### config.mk
export PLATFORM = ihp-sg13g2
export DESIGN_NAME = multicycle_controller
export DESIGN_NICKNAME = d
export VERILOG_FILES = /design/src/rtl/multicycle_controller.sv
export SDC_FILE = /design/constraint.sdc
export NUM_CORES = 1
export LEC_CHECK = 0
export BUFFER_PORTS_ARGS = -buffer_cell sg13g2_buf_2
export CAP_MARGIN = 10
export CORE_AREA = 25 25 88 91
export DETAILED_ROUTE_END_ITERATION = 12
export DIE_AREA = 0 0 113 116
export PLACE_DENSITY = 0.55
export SKIP_LAST_GASP = 1
export SYNTH_ARGS = -nofsm -noshare
export SYNTH_HDL_FRONTEND = slang
export SYNTH_SLANG_ARGS = --single-unit
### constraint.sdc
create_clock -name clk -period 0.8 [get_ports clk]
set_input_delay 0.12 -clock clk [delete_from_list [all_inputs] [get_ports clk]]
set_output_delay 0.12 -clock clk [all_outputs]
set_load 0.02 [all_outputs]
### src/rtl/multicycle_controller.sv
// Multicycle ARM control FSM: decodes the IR, sequences the datapath, owns NZCV and condition gating.
// Latency: one state per cycle, no wait states (CPI DP=4, LDR=5, STR=4, B=3, Op=11 NOP=2); no backpressure.
// Optional feature macro COND_EXEC_EN: when defined, Cond is evaluated against NZCV; otherwise every instruction executes.
module multicycle_controller #(
    parameter int STATE_W = 4
) (
    input  logic         clk,
    input  logic         reset,
    input  logic [31:12] Instr,
    input  logic [3:0]   ALUFlags,
    output logic         PCWrite,
    output logic         AdrSrc,
    output logic         MemWrite,
    output logic         IRWrite,
    output logic         RegWrite,
    output logic [1:0]   RegSrc,
    output logic [1:0]   ImmSrc,
    output logic [1:0]   ALUSrcA,
    output logic [1:0]   ALUSrcB,
    output logic [1:0]   ResultSrc,
    output logic [1:0]   ALUControl
);

    typedef enum logic [STATE_W-1:0] {
        S_FETCH  = 0,
        S_DECODE = 1,
        S_MEMADR = 2,
        S_MEMRD  = 3,
        S_MEMWB  = 4,
        S_MEMWR  = 5,
        S_EXECR  = 6,
        S_EXECI  = 7,
        S_ALUWB  = 8,
        S_BRANCH = 9,
        S_SPARE  = 10
    } state_t;

    state_t      state_q, state_d;
    logic [3:0]  flags_q, flags_d;
    logic        condex_q, condex_d;

    logic [3:0]  cond;
    logic [1:0]  op;
    logic [5:0]  funct;
    logic [3:0]  rd;
    logic        unused_rn;

    assign cond      = Instr[31:28];
    assign op        = Instr[27:26];
    assign funct     = Instr[25:20];
    assign rd        = Instr[15:12];
    assign unused_rn = ^Instr[19:16];

    // ALU command decode; only EXECR/EXECI drive ALUControl from it
    logic [1:0]  alu_op;
    logic        alu_known;
    logic        alu_arith;
    logic        is_cmp;
    logic [1:0]  flag_w;

    always_comb begin
        alu_op    = 2'b00;
        alu_known = 1'b1;
        alu_arith = 1'b0;
        case (funct[4:1])
            4'b0100: begin alu_op = 2'b00; alu_arith = 1'b1; end
            4'b0010: begin alu_op = 2'b01; alu_arith = 1'b1; end
            4'b0000: alu_op = 2'b10;
            4'b1100: alu_op = 2'b11;
            4'b1010: begin alu_op = 2'b01; alu_arith = 1'b1; end
            default: alu_known = 1'b0;
        endcase
    end

    // NoWrite must stay asserted through ALUWB, so it is not tied to the EXEC states
    assign is_cmp = (op == 2'b00) && (funct[4:1] == 4'b1010);

    always_comb begin
        flag_w = 2'b00;
        if (is_cmp) begin
            flag_w = 2'b11;
        end else if (alu_known && funct[0]) begin
            flag_w = {1'b1, alu_arith};
        end
    end

    logic cond_ex;
`ifdef COND_EXEC_EN
    logic fn, fz, fc, fv;
    assign {fn, fz, fc, fv} = flags_q;
    always_comb begin
        cond_ex = 1'b1;
        case (cond)
            4'b0000: cond_ex = fz;
            4'b0001: cond_ex = ~fz;
            4'b0010: cond_ex = fc;
            4'b0011: cond_ex = ~fc;
            4'b0100: cond_ex = fn;
            4'b0101: cond_ex = ~fn;
            4'b0110: cond_ex = fv;
            4'b0111: cond_ex = ~fv;
            4'b1000: cond_ex = fc & ~fz;
            4'b1001: cond_ex = ~fc | fz;
            4'b1010: cond_ex = (fn == fv);
            4'b1011: cond_ex = (fn != fv);
            4'b1100: cond_ex = ~fz & (fn == fv);
            4'b1101: cond_ex = fz | (fn != fv);
            default: cond_ex = 1'b1;
        endcase
    end
`else
    logic unused_cond;
    assign unused_cond = ^cond;
    assign cond_ex     = 1'b1;
`endif

    always_comb begin
        state_d = S_FETCH;
        case (state_q)
            S_FETCH:  state_d = S_DECODE;
            S_DECODE: begin
                case (op)
                    2'b00:   state_d = funct[5] ? S_EXECI : S_EXECR;
                    2'b01:   state_d = S_MEMADR;
                    2'b10:   state_d = S_BRANCH;
                    default: state_d = S_FETCH;
                endcase
            end
            S_MEMADR: state_d = funct[0] ? S_MEMRD : S_MEMWR;
            S_MEMRD:  state_d = S_MEMWB;
            S_EXECR:  state_d = S_ALUWB;
            S_EXECI:  state_d = S_ALUWB;
            default:  state_d = S_FETCH;
        endcase
    end

    always_comb begin
        flags_d = flags_q;
        if (((state_q == S_EXECR) || (state_q == S_EXECI)) && condex_q) begin
            if (flag_w[1]) flags_d[3:2] = ALUFlags[3:2];
            if (flag_w[0]) flags_d[1:0] = ALUFlags[1:0];
        end
    end

    assign condex_d = (state_q == S_DECODE) ? cond_ex : condex_q;

    always_ff @(posedge clk or negedge reset) begin
        if (!reset) begin
            state_q  <= S_FETCH;
            flags_q  <= 4'b0000;
            condex_q <= 1'b0;
        end else begin
            state_q  <= state_d;
            flags_q  <= flags_d;
            condex_q <= condex_d;
        end
    end

    logic reg_w, mem_w, branch;

    always_comb begin
        reg_w      = 1'b0;
        mem_w      = 1'b0;
        branch     = 1'b0;
        IRWrite    = 1'b0;
        AdrSrc     = 1'b0;
        ALUSrcA    = 2'b00;
        ALUSrcB    = 2'b00;
        ResultSrc  = 2'b00;
        ALUControl = 2'b00;
        case (state_q)
            S_FETCH: begin
                IRWrite   = 1'b1;
                ALUSrcA   = 2'b01;
                ALUSrcB   = 2'b10;
                ResultSrc = 2'b10;
            end
            S_DECODE: begin
                ALUSrcA   = 2'b01;
                ALUSrcB   = 2'b10;
                ResultSrc = 2'b10;
            end
            S_MEMADR: ALUSrcB = 2'b01;
            S_MEMRD:  AdrSrc  = 1'b1;
            S_MEMWB: begin
                ResultSrc = 2'b01;
                reg_w     = 1'b1;
            end
            S_MEMWR: begin
                AdrSrc = 1'b1;
                mem_w  = 1'b1;
            end
            S_EXECR:  ALUControl = alu_op;
            S_EXECI: begin
                ALUSrcB    = 2'b01;
                ALUControl = alu_op;
            end
            S_ALUWB:  reg_w = 1'b1;
            S_BRANCH: begin
                ALUSrcA   = 2'b10;
                ALUSrcB   = 2'b01;
                ResultSrc = 2'b10;
                branch    = 1'b1;
            end
            default: ;
        endcase
    end

    // Every architectural write is gated by the condition latched in DECODE
    assign RegWrite = reg_w & condex_q & ~is_cmp;
    assign MemWrite = mem_w & condex_q;
    assign PCWrite  = (state_q == S_FETCH) | (branch & condex_q) | (RegWrite & (rd == 4'd15));
    assign RegSrc   = {(op == 2'b01), (state_q == S_BRANCH)};
    assign ImmSrc   = op;

endmodule

==> results of run 1 <==
## state kept, by name, indices dropped and copies added, names as in the netlist
| signal | flops |
|---|---|
| condex_q | 1 |
| state_q | 4 |
## worst max-delay path by stage
stage               start  slack (ps)  cells past startpoint             to
2_1_floorplan  state_q[3]         -60                      5        PCWrite
3_3_place_gp    Instr[23]         -80                      6        PCWrite
3_5_place_dp   state_q[2]         -70                      5  ALUControl[1]
4_1_cts        state_q[3]        -200                      5        PCWrite
5_1_grt        state_q[1]        -270                      5        PCWrite
6_report       state_q[1]        -200                      5        PCWrite
## metrics by stage
step | hold WS (ps) | worst slack [ps] | cells | power [uW]
finish | 166 | -197 | 122 | 2130
global route | 178 | -272 | 122 | 2290
CTS | 162 | -199 | 117 | 1950
detailed placement | 311 | -74.3 | 109 | 1610
global placement | 314 | -75.8 | 109 | 1600
floorplan | 217 | -60.4 | 66 | 1220
## power by group
group | switching [uW] | total, uW | internal (uW)
clock | 64.1 | 141 | 77.3
combinational | 719 | 1470 | 756
sequential | 57.6 | 513 | 456
## cell usage in the layout, fill, tap and decap left out
master and instances:
sg13g2_nor3_2 3, sg13g2_nor2b_2 1, sg13g2_buf_8 5, sg13g2_buf_2 37
sg13g2_mux2_1 1, sg13g2_nand2_1 4, sg13g2_a22oi_1 1, sg13g2_nand3b_1 1
sg13g2_nor2_1 5, sg13g2_nand2b_1 4, sg13g2_buf_1 20, sg13g2_xor2_1 1
sg13g2_dfrbpq_2 3, sg13g2_nor4_2 1, sg13g2_nand2b_2 1, sg13g2_nand2_2 1
sg13g2_inv_2 2, sg13g2_nand3_1 1, sg13g2_a21oi_1 3, sg13g2_xnor2_1 1
sg13g2_nor2_2 4, sg13g2_nand4_1 3, sg13g2_o21ai_1 5, sg13g2_or3_1 1
sg13g2_and2_1 2, sg13g2_nor2b_1 1, sg13g2_inv_1 4, sg13g2_or2_1 1
sg13g2_dfrbpq_1 2, sg13g2_a21oi_2 1, sg13g2_a21o_1 1, sg13g2_or4_1 1
## cells by family after synthesis
| family | synth area share |
|---|---|
| compound gates | 0.126 |
| flops | 0.293 |
| xor+xnor | 0.0347 |
| mux | 0.0217 |
| buf+inv | 0.141 |
| simple gates | 0.384 |
## metal layers
layer	vias to the layer above	global-route usage	wire [um]
Metal1	331	-	-
Metal2	252	0.0654	1570
Metal3	6	0.0456	1090
Metal4	0	0	31
Metal5	-	0	0
## layout make-up
class	count	area [um2]
Fill cell	286	2590
Timing Repair Buffer	59	572
Multi-Input combinational cell	49	530
Sequential cell	5	250
Inverter	5	30.8
Clock buffer	3	27.2
Clock inverter	1	5.44
## critical path, delay by kind of cell, from the launching register on
family | cells | cell delay, ps
and+or+nand+nor | 2 | 210
DFF | 1 | 200
buffers and inverters | 2 | 200
AOI/OAI and AO/OA | 1 | 120
## timing repair
item / CTS / global route
hold endpoints to repair: 0 / 0
pin swaps: 4 / 6
hold buffers: 0 / 0
setup endpoints to repair: 14 / 16
setup buffers: 4 / 6
resized for setup: 14 / 10
==> results.py, run 1 <==
metrics = {
    "cells_and_area": {
        "fin_util": 0.353,
        "finish.net_count": 149,
        "layout_area_overhead_pct": 69.2,
        "antenna-diode-count": 0,
        "post_layout_instance_area_mm2": 0.00142,
        "drive_above_1_share": 0.484,
    },
    "route": {
        "avgRoutedWirePerCell_um": 22.0,
        "post-route-drc-count": 0,
        "vias_per_cell": 4.83,
        "count_of_tritonroute_iterations_in_the_first_routing_pass": 4,
        "drt-initial-drc-count": 29,
        "detail_route.wirelength_um": 2690,
        "antenna_violating_nets_post_route": 0,
        "detailroute.via_count": 589,
    },
    "floorplanning": {
        "design.core.area_mm2": 0.00401,
        "floorplan.die.height_um": 116,
        "tapCellCount": 0,
        "die_x_um": 113,
        "fp.dieArea_mm2": 0.0131,
        "placement_rows": 17,
        "initial_utilization": 0.209,
        "num_io_pins": 43,
    },
    "cts": {
        "cts.htree.levels": 1,
        "clock-root-buffer": "sg13g2_buf_2",
        "clkLatencyLatePin_ps": 140,
        "clock_sink_count": 5,
        "cts_tree": "built",
        "clk_path_buf_depth": 2,
        "clkSlewWorstSetupHoldPaths_ps": 30,
        "total_clock_buffers_created_by_cts": 3,
    },
    "sta": {
        "pins_over_slew_limit": 0,
        "period_share": 1.25,
        "worst_slew_margin_rel": 0.946,
        "setup_viol_count_final": 14,
        "drv_fanout": 0,
        "maxClockFrequency_mhz": 1000,
        "rsz0062_at_grt": "yes",
        "layout_setup_ws_ps": -197,
        "timing_worst_slew_pin_value_ps": 134,
        "final-hold-violation-count": 0,
        "timing.clock.skew_ps": 4.59,
        "tns_ps": -1560,
        "period_needed_ps": 997,
    },
    "outcome": {
        "violations": "negative setup slack",
        "run_status": "complete, but fails checks",
    },
    "synthesis": {
        "postSynthAreaPerCell_um2": 12.7,
        "synthesis.area_um2": 836,
        "number_of_storage_elements_in_the_synthesis_netlist": 5,
        "synth.largest_area_cell": "sg13g2_dfrbpq_1",
        "synth.top_cell.area_share": 0.293,
        "synth.yosys.seq_area_share": 0.293,
        "count_leader_synth": "sg13g2_nor2_1",
        "primary_ff_master_synth": "sg13g2_dfrbpq_1",
        "ys_warn_count": 1,
        "yosysUniqueCellTypes": 27,
        "synth_top_cells_by_area": "sg13g2_dfrbpq_1, sg13g2_nor2_1, sg13g2_buf_16",
        "synthesis.instances": 66,
        "synthesis.nets": 92,
    },
    "min_path": {
        "min_delay_worst_endpoint": "state_q[1]",
        "worstHoldPathCells": 3,
        "hp-class": "in2reg",
        "min-delay-start": "Instr[20]",
    },
    "critical_path": {
        "timing.rr.end": "condex_q",
        "start_kind": "flop",
        "worst_r2r_path_depth": 6,
        "critPathKind": "reg2out",
        "endpoint_kind": "output pin",
        "worstPathArrival_ps": 880,
        "setup_slack_on_the_worst_flop_to_flop_path_ps": 20,
        "crit_slowest_cell": "sg13g2_dfrbpq_2",
        "timing.critical_path.required_ps": 680,
        "critPathMaxStageDelay_ps": 200,
        "critPathMaxFanout": 4,
        "worstReg2RegStart": "state_q[2]",
        "crit_chain": "buf_1, nor2_2, nand4_1, o21ai_1, buf_2",
    },
    "placed_design": {
        "io_buffer_count": 30,
        "detailed_place.area_mm2": 0.00118,
        "hpwl_after_detailed_placement_um": 2150,
        "routabilityCongestion": 0.538,
    },
    "grt": {
        "grt_pass1_vias": 588,
        "grt_antenna_before_repair": 0,
        "grt_max_degree": 7,
        "grt-ovfl-total": 0,
        "grt_pass1_wl_um": 3800,
        "grt_util_all_layers": 0.0273,
    },
    "pwr": {
        "power.leakage_uw": 0.169,
        "ir_worst_vdd_v": 0.0258,
        "total_power_per_unit_cell_area_mw_per_mm2": 1500,
    },
    "flow_run": {
        "maxCapViolCount": 0,
    },
}
No activity file was read; power rests on OpenSTA's default activity.
==> inputs of run 2 (changes only) <==
--- a/config.mk
+++ b/config.mk
@@ -7,11 +7,14 @@
 export LEC_CHECK = 0
 export BUFFER_PORTS_ARGS = -buffer_cell sg13g2_buf_2
 export CAP_MARGIN = 10
-export CORE_AREA = 25 25 88 91
+export CELL_PAD_IN_SITES_DETAIL_PLACEMENT = 1
+export CELL_PAD_IN_SITES_GLOBAL_PLACEMENT = 1
+export CORE_AREA = 18 18 81 84
 export DETAILED_ROUTE_END_ITERATION = 12
-export DIE_AREA = 0 0 113 116
-export PLACE_DENSITY = 0.55
+export DIE_AREA = 0 0 99 102
+export PLACE_DENSITY = 0.73
 export SKIP_LAST_GASP = 1
+export SLEW_MARGIN = 5
 export SYNTH_ARGS = -nofsm -noshare
 export SYNTH_HDL_FRONTEND = slang
 export SYNTH_SLANG_ARGS = --single-unit
==> run 2 against run 1 <==
Effect of this change:
- via count up 8.0%
- the flow still finishes with violations (negative setup slack)
- wire length increased by 8.7%
- critical path depth is the same
- cell count rose by 0.82%
- total power rose by 1.8%
- clock power up 3%
==> results.py, run 2 (synthesized netlist as in run 1, its figures left out) <==
metrics = {
    "critical_path": {
        "timing.critical_path.required_ps": 680,
        "cp-startpoint": "state_q[3]",
        "worstPathArrival_ps": 930,
        "critPathMaxFanout": 4,
        "worst_r2r_path_depth": 5,
        "start_kind": "flop",
        "endpoint_kind": "output pin",
        "worstReg2RegStart": "state_q[2]",
        "critPathKind": "reg2out",
    },
    "floorplanning": {
        "die_x_um": 99,
        "initial_utilization": 0.209,
        "design.core.area_mm2": 0.00401,
        "fp.dieArea_mm2": 0.0101,
        "floorplan.die.height_um": 102,
        "placement_rows": 17,
        "num_io_pins": 43,
        "tapCellCount": 0,
    },
    "outcome": {
        "violations": "negative setup slack",
        "run_status": "complete, but fails checks",
    },
    "sta": {
        "rsz0062_at_grt": "yes",
        "worst_slew_margin_rel": 0.937,
        "setup_viol_count_final": 14,
        "drv_fanout": 0,
        "period_needed_ps": 1050,
        "final-hold-violation-count": 0,
        "maxClockFrequency_mhz": 955,
        "tns_ps": -2190,
        "timing.clock.skew_ps": 5.50,
        "pins_over_slew_limit": 0,
        "layout_setup_ws_ps": -247,
        "timing_worst_slew_pin_value_ps": 158,
        "period_share": 1.31,
    },
    "cells_and_area": {
        "post_layout_instance_area_mm2": 0.00144,
        "layout_area_overhead_pct": 71.8,
        "final.fill_count": 322,
        "finish.net_count": 150,
        "drive_above_1_share": 0.472,
        "largest-register": "state_q",
        "commonest_non_fill_non_tap_cell_in_the_layout": "sg13g2_buf_2",
        "antenna-diode-count": 0,
        "register_area_um2": 250,
        "flip_flop_count_of_the_largest_register_all_copies_and_words_added": 4,
        "multi_input_area_um2": 533,
        "highest_count_cells_in_the_layout_ignoring_fill_and_taps": "sg13g2_buf_2, sg13g2_buf_1, sg13g2_buf_8, sg13g2_nor2_1, sg13g2_o21ai_1",
        "top_regs": "state_q x4, condex_q x1",
    },
    "cts": {
        "clock_sink_count": 5,
        "clock-root-buffer": "sg13g2_buf_2",
        "clkLatencyLatePin_ps": 150,
        "clk_path_buf_depth": 2,
        "cts_tree": "built",
        "total_clock_buffers_created_by_cts": 3,
        "clkSlewWorstSetupHoldPaths_ps": 40,
        "cts.htree.levels": 1,
    },
    "route": {
        "count_of_tritonroute_iterations_in_the_first_routing_pass": 4,
        "antenna_violating_nets_post_route": 0,
        "drt-initial-drc-count": 74,
        "vias_per_cell": 5.17,
        "post-route-drc-count": 0,
        "detailroute.via_count": 636,
        "avgRoutedWirePerCell_um": 23.7,
        "detail_route.wirelength_um": 2920,
    },
    "pwr": {
        "switching_share": 0.402,
        "clkPwrFrac": 0.067,
        "p_int_uw": 1300,
        "share_comb_of_total_power": 0.693,
        "total_power_per_unit_cell_area_mw_per_mm2": 1510,
        "total_power_uw": 2170,
        "power.leakage_uw": 0.155,
        "p_seq_frac": 0.240,
        "ir_worst_vdd_v": 0.00612,
        "total_switching_power_uw": 871,
    },
    "grt": {
        "grt_util_all_layers": 0.0407,
        "grt_antenna_before_repair": 0,
        "grt-ovfl-total": 0,
        "grt_max_degree": 8,
        "grt_pass1_vias": 656,
        "grt_pass1_wl_um": 4490,
    },
    "placed_design": {
        "io_buffer_count": 30,
        "detailed_place.area_mm2": 0.00122,
        "preCtsSetupSlack_ps": -88.0,
        "routabilityCongestion": 0.535,
        "hpwl_after_detailed_placement_um": 2330,
    },
    "min_path": {
        "hp-class": "in2async",
    },
    "flow_run": {
        "maxCapViolCount": 0,
    },
}
==> run 2: per-layer routing <==
layer,part of all wire,GRT usage,wire length [um],vias to the layer above
Metal4,0.033,0,95,0
Metal3,0.37,0.0524,1080,15
Metal2,0.60,0.117,1740,286
Metal5,0,0,0,-
Metal1,-,-,-,335
==> run 2: final timing paths <==
kind                         endpoint  slack, ps
min reg2reg                  condex_q        330
max reg2reg                state_q[1]         30
min in group clk           state_q[1]        190
max                           PCWrite       -250
max in group asynchronous  state_q[1]        590
min                        state_q[3]        180
==> run 2: per-stage QoR <==
| stage | instances | util | hold WS [ps] |
|---|---|---|---|
| final | 123 | 0.358 | 181 |
| after global routing | 123 | 0.358 | 181 |
| after CTS | 122 | 0.341 | 167 |
| after detailed placement | 114 | 0.304 | 311 |
| after global placement | 114 | 0.304 | 304 |
| after floorplan | 66 | - | 217 |
==> run 2: critical path, stage by stage (launching register included) <==
cell	delay, ps
sg13g2_dfrbpq_2	200
sg13g2_nand2b_2	130
sg13g2_nand2_2	40
sg13g2_nand4_1	150
sg13g2_o21ai_1	130
sg13g2_buf_2	130
==> run 2: timing repair <==
action | CTS | global route
hold buffers | 0 | 0
setup endpoints to repair | 15 | 19
gates resized for setup | 13 | 9
gates cloned | 0 | 0
hold endpoints to repair | 0 | 0
pin swaps | 5 | 8
setup buffers | 5 | 7
==> run 2: final cells by class <==
class,count,area share
clock buffer,3,0.0189
clock inverter,1,0.00379
inverter,5,0.0215
multi-input combinational,49,0.371
sequential,5,0.174
timing repair buffer,60,0.410
==> run 2: power groups by stage <==
stage               registers (uW)  clock network (uW)  logic, uW
floorplan                      513                   0        707
detailed placement             507                   0       1150
finish                         520                 145       1500
global placement               504                   0       1120
CTS                            509                 145       1320
global route                   526                 158       1640
==> inputs of run 3 (changes only) <==
--- a/config.mk
+++ b/config.mk
@@ -5,6 +5,7 @@
 export SDC_FILE = /design/constraint.sdc
 export NUM_CORES = 1
 export LEC_CHECK = 0
+export ABC_AREA = 1
 export BUFFER_PORTS_ARGS = -buffer_cell sg13g2_buf_2
 export CAP_MARGIN = 10
 export CELL_PAD_IN_SITES_DETAIL_PLACEMENT = 1
@@ -14,7 +15,7 @@
 export DIE_AREA = 0 0 99 102
 export PLACE_DENSITY = 0.73
 export SKIP_LAST_GASP = 1
-export SLEW_MARGIN = 5
+export SLEW_MARGIN = 20
 export SYNTH_ARGS = -nofsm -noshare
 export SYNTH_HDL_FRONTEND = slang
 export SYNTH_SLANG_ARGS = --single-unit
==> run 3 against run 2 <==
Effect of this change:
- largest power group unchanged
- worst hold slack got worse by 14 ps
- highest routed layer is now Metal3
- global-route usage shrank 0.39 points
- die area unchanged
- critical path type unchanged
- the run still ends with negative setup slack unresolved
- critical path depth increased by 1
- sequential power increased by 2%
- via count down 13%
- clock power decreased by 3%
==> results.py, run 3 <==
metrics = {
    "cells_and_area": {
        "register_area_um2": 252,
        "post_layout_instance_area_mm2": 0.00131,
        "top_regs": "state_q x4, condex_q x1",
        "antenna-diode-count": 0,
        "drive_above_1_share": 0.530,
        "flip_flop_count_of_the_largest_register_all_copies_and_words_added": 4,
        "multi_input_area_um2": 484,
        "final.fill_count": 313,
        "commonest_non_fill_non_tap_cell_in_the_layout": "sg13g2_buf_2",
        "layout_area_overhead_pct": 66.0,
        "largest-register": "state_q",
        "finish.net_count": 142,
        "highest_count_cells_in_the_layout_ignoring_fill_and_taps": "sg13g2_buf_2, sg13g2_buf_1, sg13g2_inv_1, sg13g2_nor2_2, sg13g2_nand2_1",
    },
    "floorplanning": {
        "die_x_um": 99,
        "tapCellCount": 0,
        "floorplan.die.height_um": 102,
        "fp.dieArea_mm2": 0.0101,
        "design.core.area_mm2": 0.00401,
        "num_io_pins": 43,
        "placement_rows": 17,
        "initial_utilization": 0.197,
    },
    "min_path": {
        "hp-class": "in2reg",
        "min-delay-start": "Instr[25]",
        "worstHoldPathCells": 3,
        "min_delay_worst_endpoint": "state_q[0]",
    },
    "route": {
        "count_of_tritonroute_iterations_in_the_first_routing_pass": 4,
        "drt-initial-drc-count": 14,
        "avgRoutedWirePerCell_um": 21.8,
        "dr.max_layer_used": "Metal3",
        "post-route-drc-count": 0,
        "metal3_length_um": 1000,
        "metal2Wirelength_um": 1500,
        "vias_per_cell": 4.81,
        "dr_wl_metal4_um": 0,
        "antenna_violating_nets_post_route": 0,
        "detail_route.wirelength_um": 2510,
        "detailroute.via_count": 553,
    },
    "outcome": {
        "violations": "negative setup slack",
        "run_status": "complete, but fails checks",
    },
    "synthesis": {
        "count_leader_synth": "sg13g2_nand2_1",
        "synthesis.area_um2": 789,
        "synth.yosys.seq_area_share": 0.310,
        "synth.largest_area_cell": "sg13g2_dfrbpq_1",
        "ys_warn_count": 1,
        "synth.cells.most_frequent": "sg13g2_nand2_1, sg13g2_inv_1, sg13g2_nor2_1, sg13g2_nand3_1",
        "synth.top_cell.area_share": 0.310,
        "primary_ff_master_synth": "sg13g2_dfrbpq_1",
        "synthesis.nets": 99,
        "yosysUniqueCellTypes": 19,
        "number_of_storage_elements_in_the_synthesis_netlist": 5,
        "synth_top_cells_by_area": "sg13g2_dfrbpq_1, sg13g2_nand2_1, sg13g2_nand3_1",
        "synthesis.instances": 73,
        "postSynthAreaPerCell_um2": 10.8,
    },
    "sta": {
        "maxClockFrequency_mhz": 1090,
        "timing.clock.skew_ps": 4.18,
        "worst_slew_margin_rel": 0.935,
        "layout_setup_ws_ps": -117,
        "timing_worst_slew_pin_value_ps": 162,
        "period_share": 1.15,
        "setup_viol_count_final": 18,
        "period_needed_ps": 917,
        "final-hold-violation-count": 0,
        "drv_fanout": 0,
        "rsz0062_at_grt": "yes",
        "pins_over_slew_limit": 0,
    },
    "placed_design": {
        "routabilityCongestion": 0.516,
        "detailed_place.area_mm2": 0.00109,
        "preCtsSetupSlack_ps": -51.6,
        "io_buffer_count": 30,
        "hpwl_after_detailed_placement_um": 2040,
    },
    "cts": {
        "cts_tree": "built",
        "clock_sink_count": 5,
        "clock-root-buffer": "sg13g2_buf_2",
        "clkLatencyLatePin_ps": 140,
        "ctsHoldBuffers": 0,
        "cts.htree.levels": 1,
        "clkSlewWorstSetupHoldPaths_ps": 40,
        "total_clock_buffers_created_by_cts": 3,
        "clk_path_buf_depth": 2,
    },
    "flow_run": {
        "maxCapViolCount": 0,
    },
    "critical_path": {
        "start_kind": "flop",
        "setup_slack_on_the_worst_flop_to_flop_path_ps": -30,
        "timing.critical_path.required_ps": 680,
        "worst_r2r_path_depth": 6,
        "critPathKind": "reg2out",
        "critPathMaxFanout": 4,
        "worstPathArrival_ps": 800,
        "worstReg2RegStart": "state_q[2]",
        "timing.rr.end": "state_q[0]",
        "endpoint_kind": "output pin",
    },
    "grt": {
        "grt_max_degree": 6,
        "grt-ovfl-total": 0,
        "grt_antenna_before_repair": 0,
        "grt_util_all_layers": 0.0368,
        "grt_pass1_vias": 627,
        "grt_pass1_wl_um": 3980,
    },
    "pwr": {
        "total_power_per_unit_cell_area_mw_per_mm2": 1460,
        "power.leakage_uw": 0.166,
        "ir_worst_vdd_v": 0.0120,
    },
}
-- run 3: critical path, stage by stage, from the launching register on --
cell and delay [ps]:
sg13g2_dfrbpq_2 210, sg13g2_inv_1 60, sg13g2_nand2_2 60, sg13g2_nor2_2 100
sg13g2_a21oi_1 80, sg13g2_nand2_1 50, sg13g2_buf_2 100
-- run 3: cell type report --
class	instances	share of cell area
Timing Repair Buffer	43	0.349
Sequential cell	5	0.193
Clock inverter	1	0.00416
Multi-Input combinational cell	50	0.370
Clock buffer	3	0.0208
Inverter	13	0.0637
-- run 3: kinds of logic after synthesis --
kind of cell,synth area share
buf+inv,0.147
flops,0.310
compound gates,0.0690
xor+xnor,0.0184
simple gates,0.455
-- run 3: report_power, final --
| part | internal (uW) | total [uW] | switching, uW |
|---|---|---|---|
| combinational | 553 | 1240 | 685 |
| clock | 77.2 | 140 | 62.9 |
| sequential | 461 | 528 | 66.8 |
| total | 1090 | 1910 | 815 |
-- run 3: how the worst max path moves through the flow --
stage	startpoint	to	slack, ps
floorplan	state_q[3]	ALUSrcB[1]	60
detailed placement	state_q[3]	ALUControl[1]	-50
global route	state_q[2]	ALUSrcB[0]	-200
finish	state_q[2]	PCWrite	-120
global placement	state_q[3]	ALUControl[0]	-30
CTS	state_q[3]	ALUControl[0]	-120
-- run 3: stage by stage --
step	power [uW]	hold slack, ps	util	TNS [ps]	instances
6_report	1910	167	0.327	-1210	115
5_1_grt	2070	169	0.327	-2440	115
4_1_cts	1850	172	0.305	-1170	116
3_5_place_dp	1510	322	0.271	-106	106
3_3_place_gp	1480	311	0.271	-56.7	106
2_1_floorplan	1100	201	-	0	73
-- run 3: per-layer routing --
metal	vias up	GRT usage
Metal1	308	-
Metal2	245	0.0945
Metal3	0	0.0565
Metal4	0	0
Metal5	-	0
-- run 3: repair_timing --
item,in CTS,in global routing
endpoints found under the setup margin,14,18
pin swaps,8,9
setup buffers,7,3
resized for setup,13,14
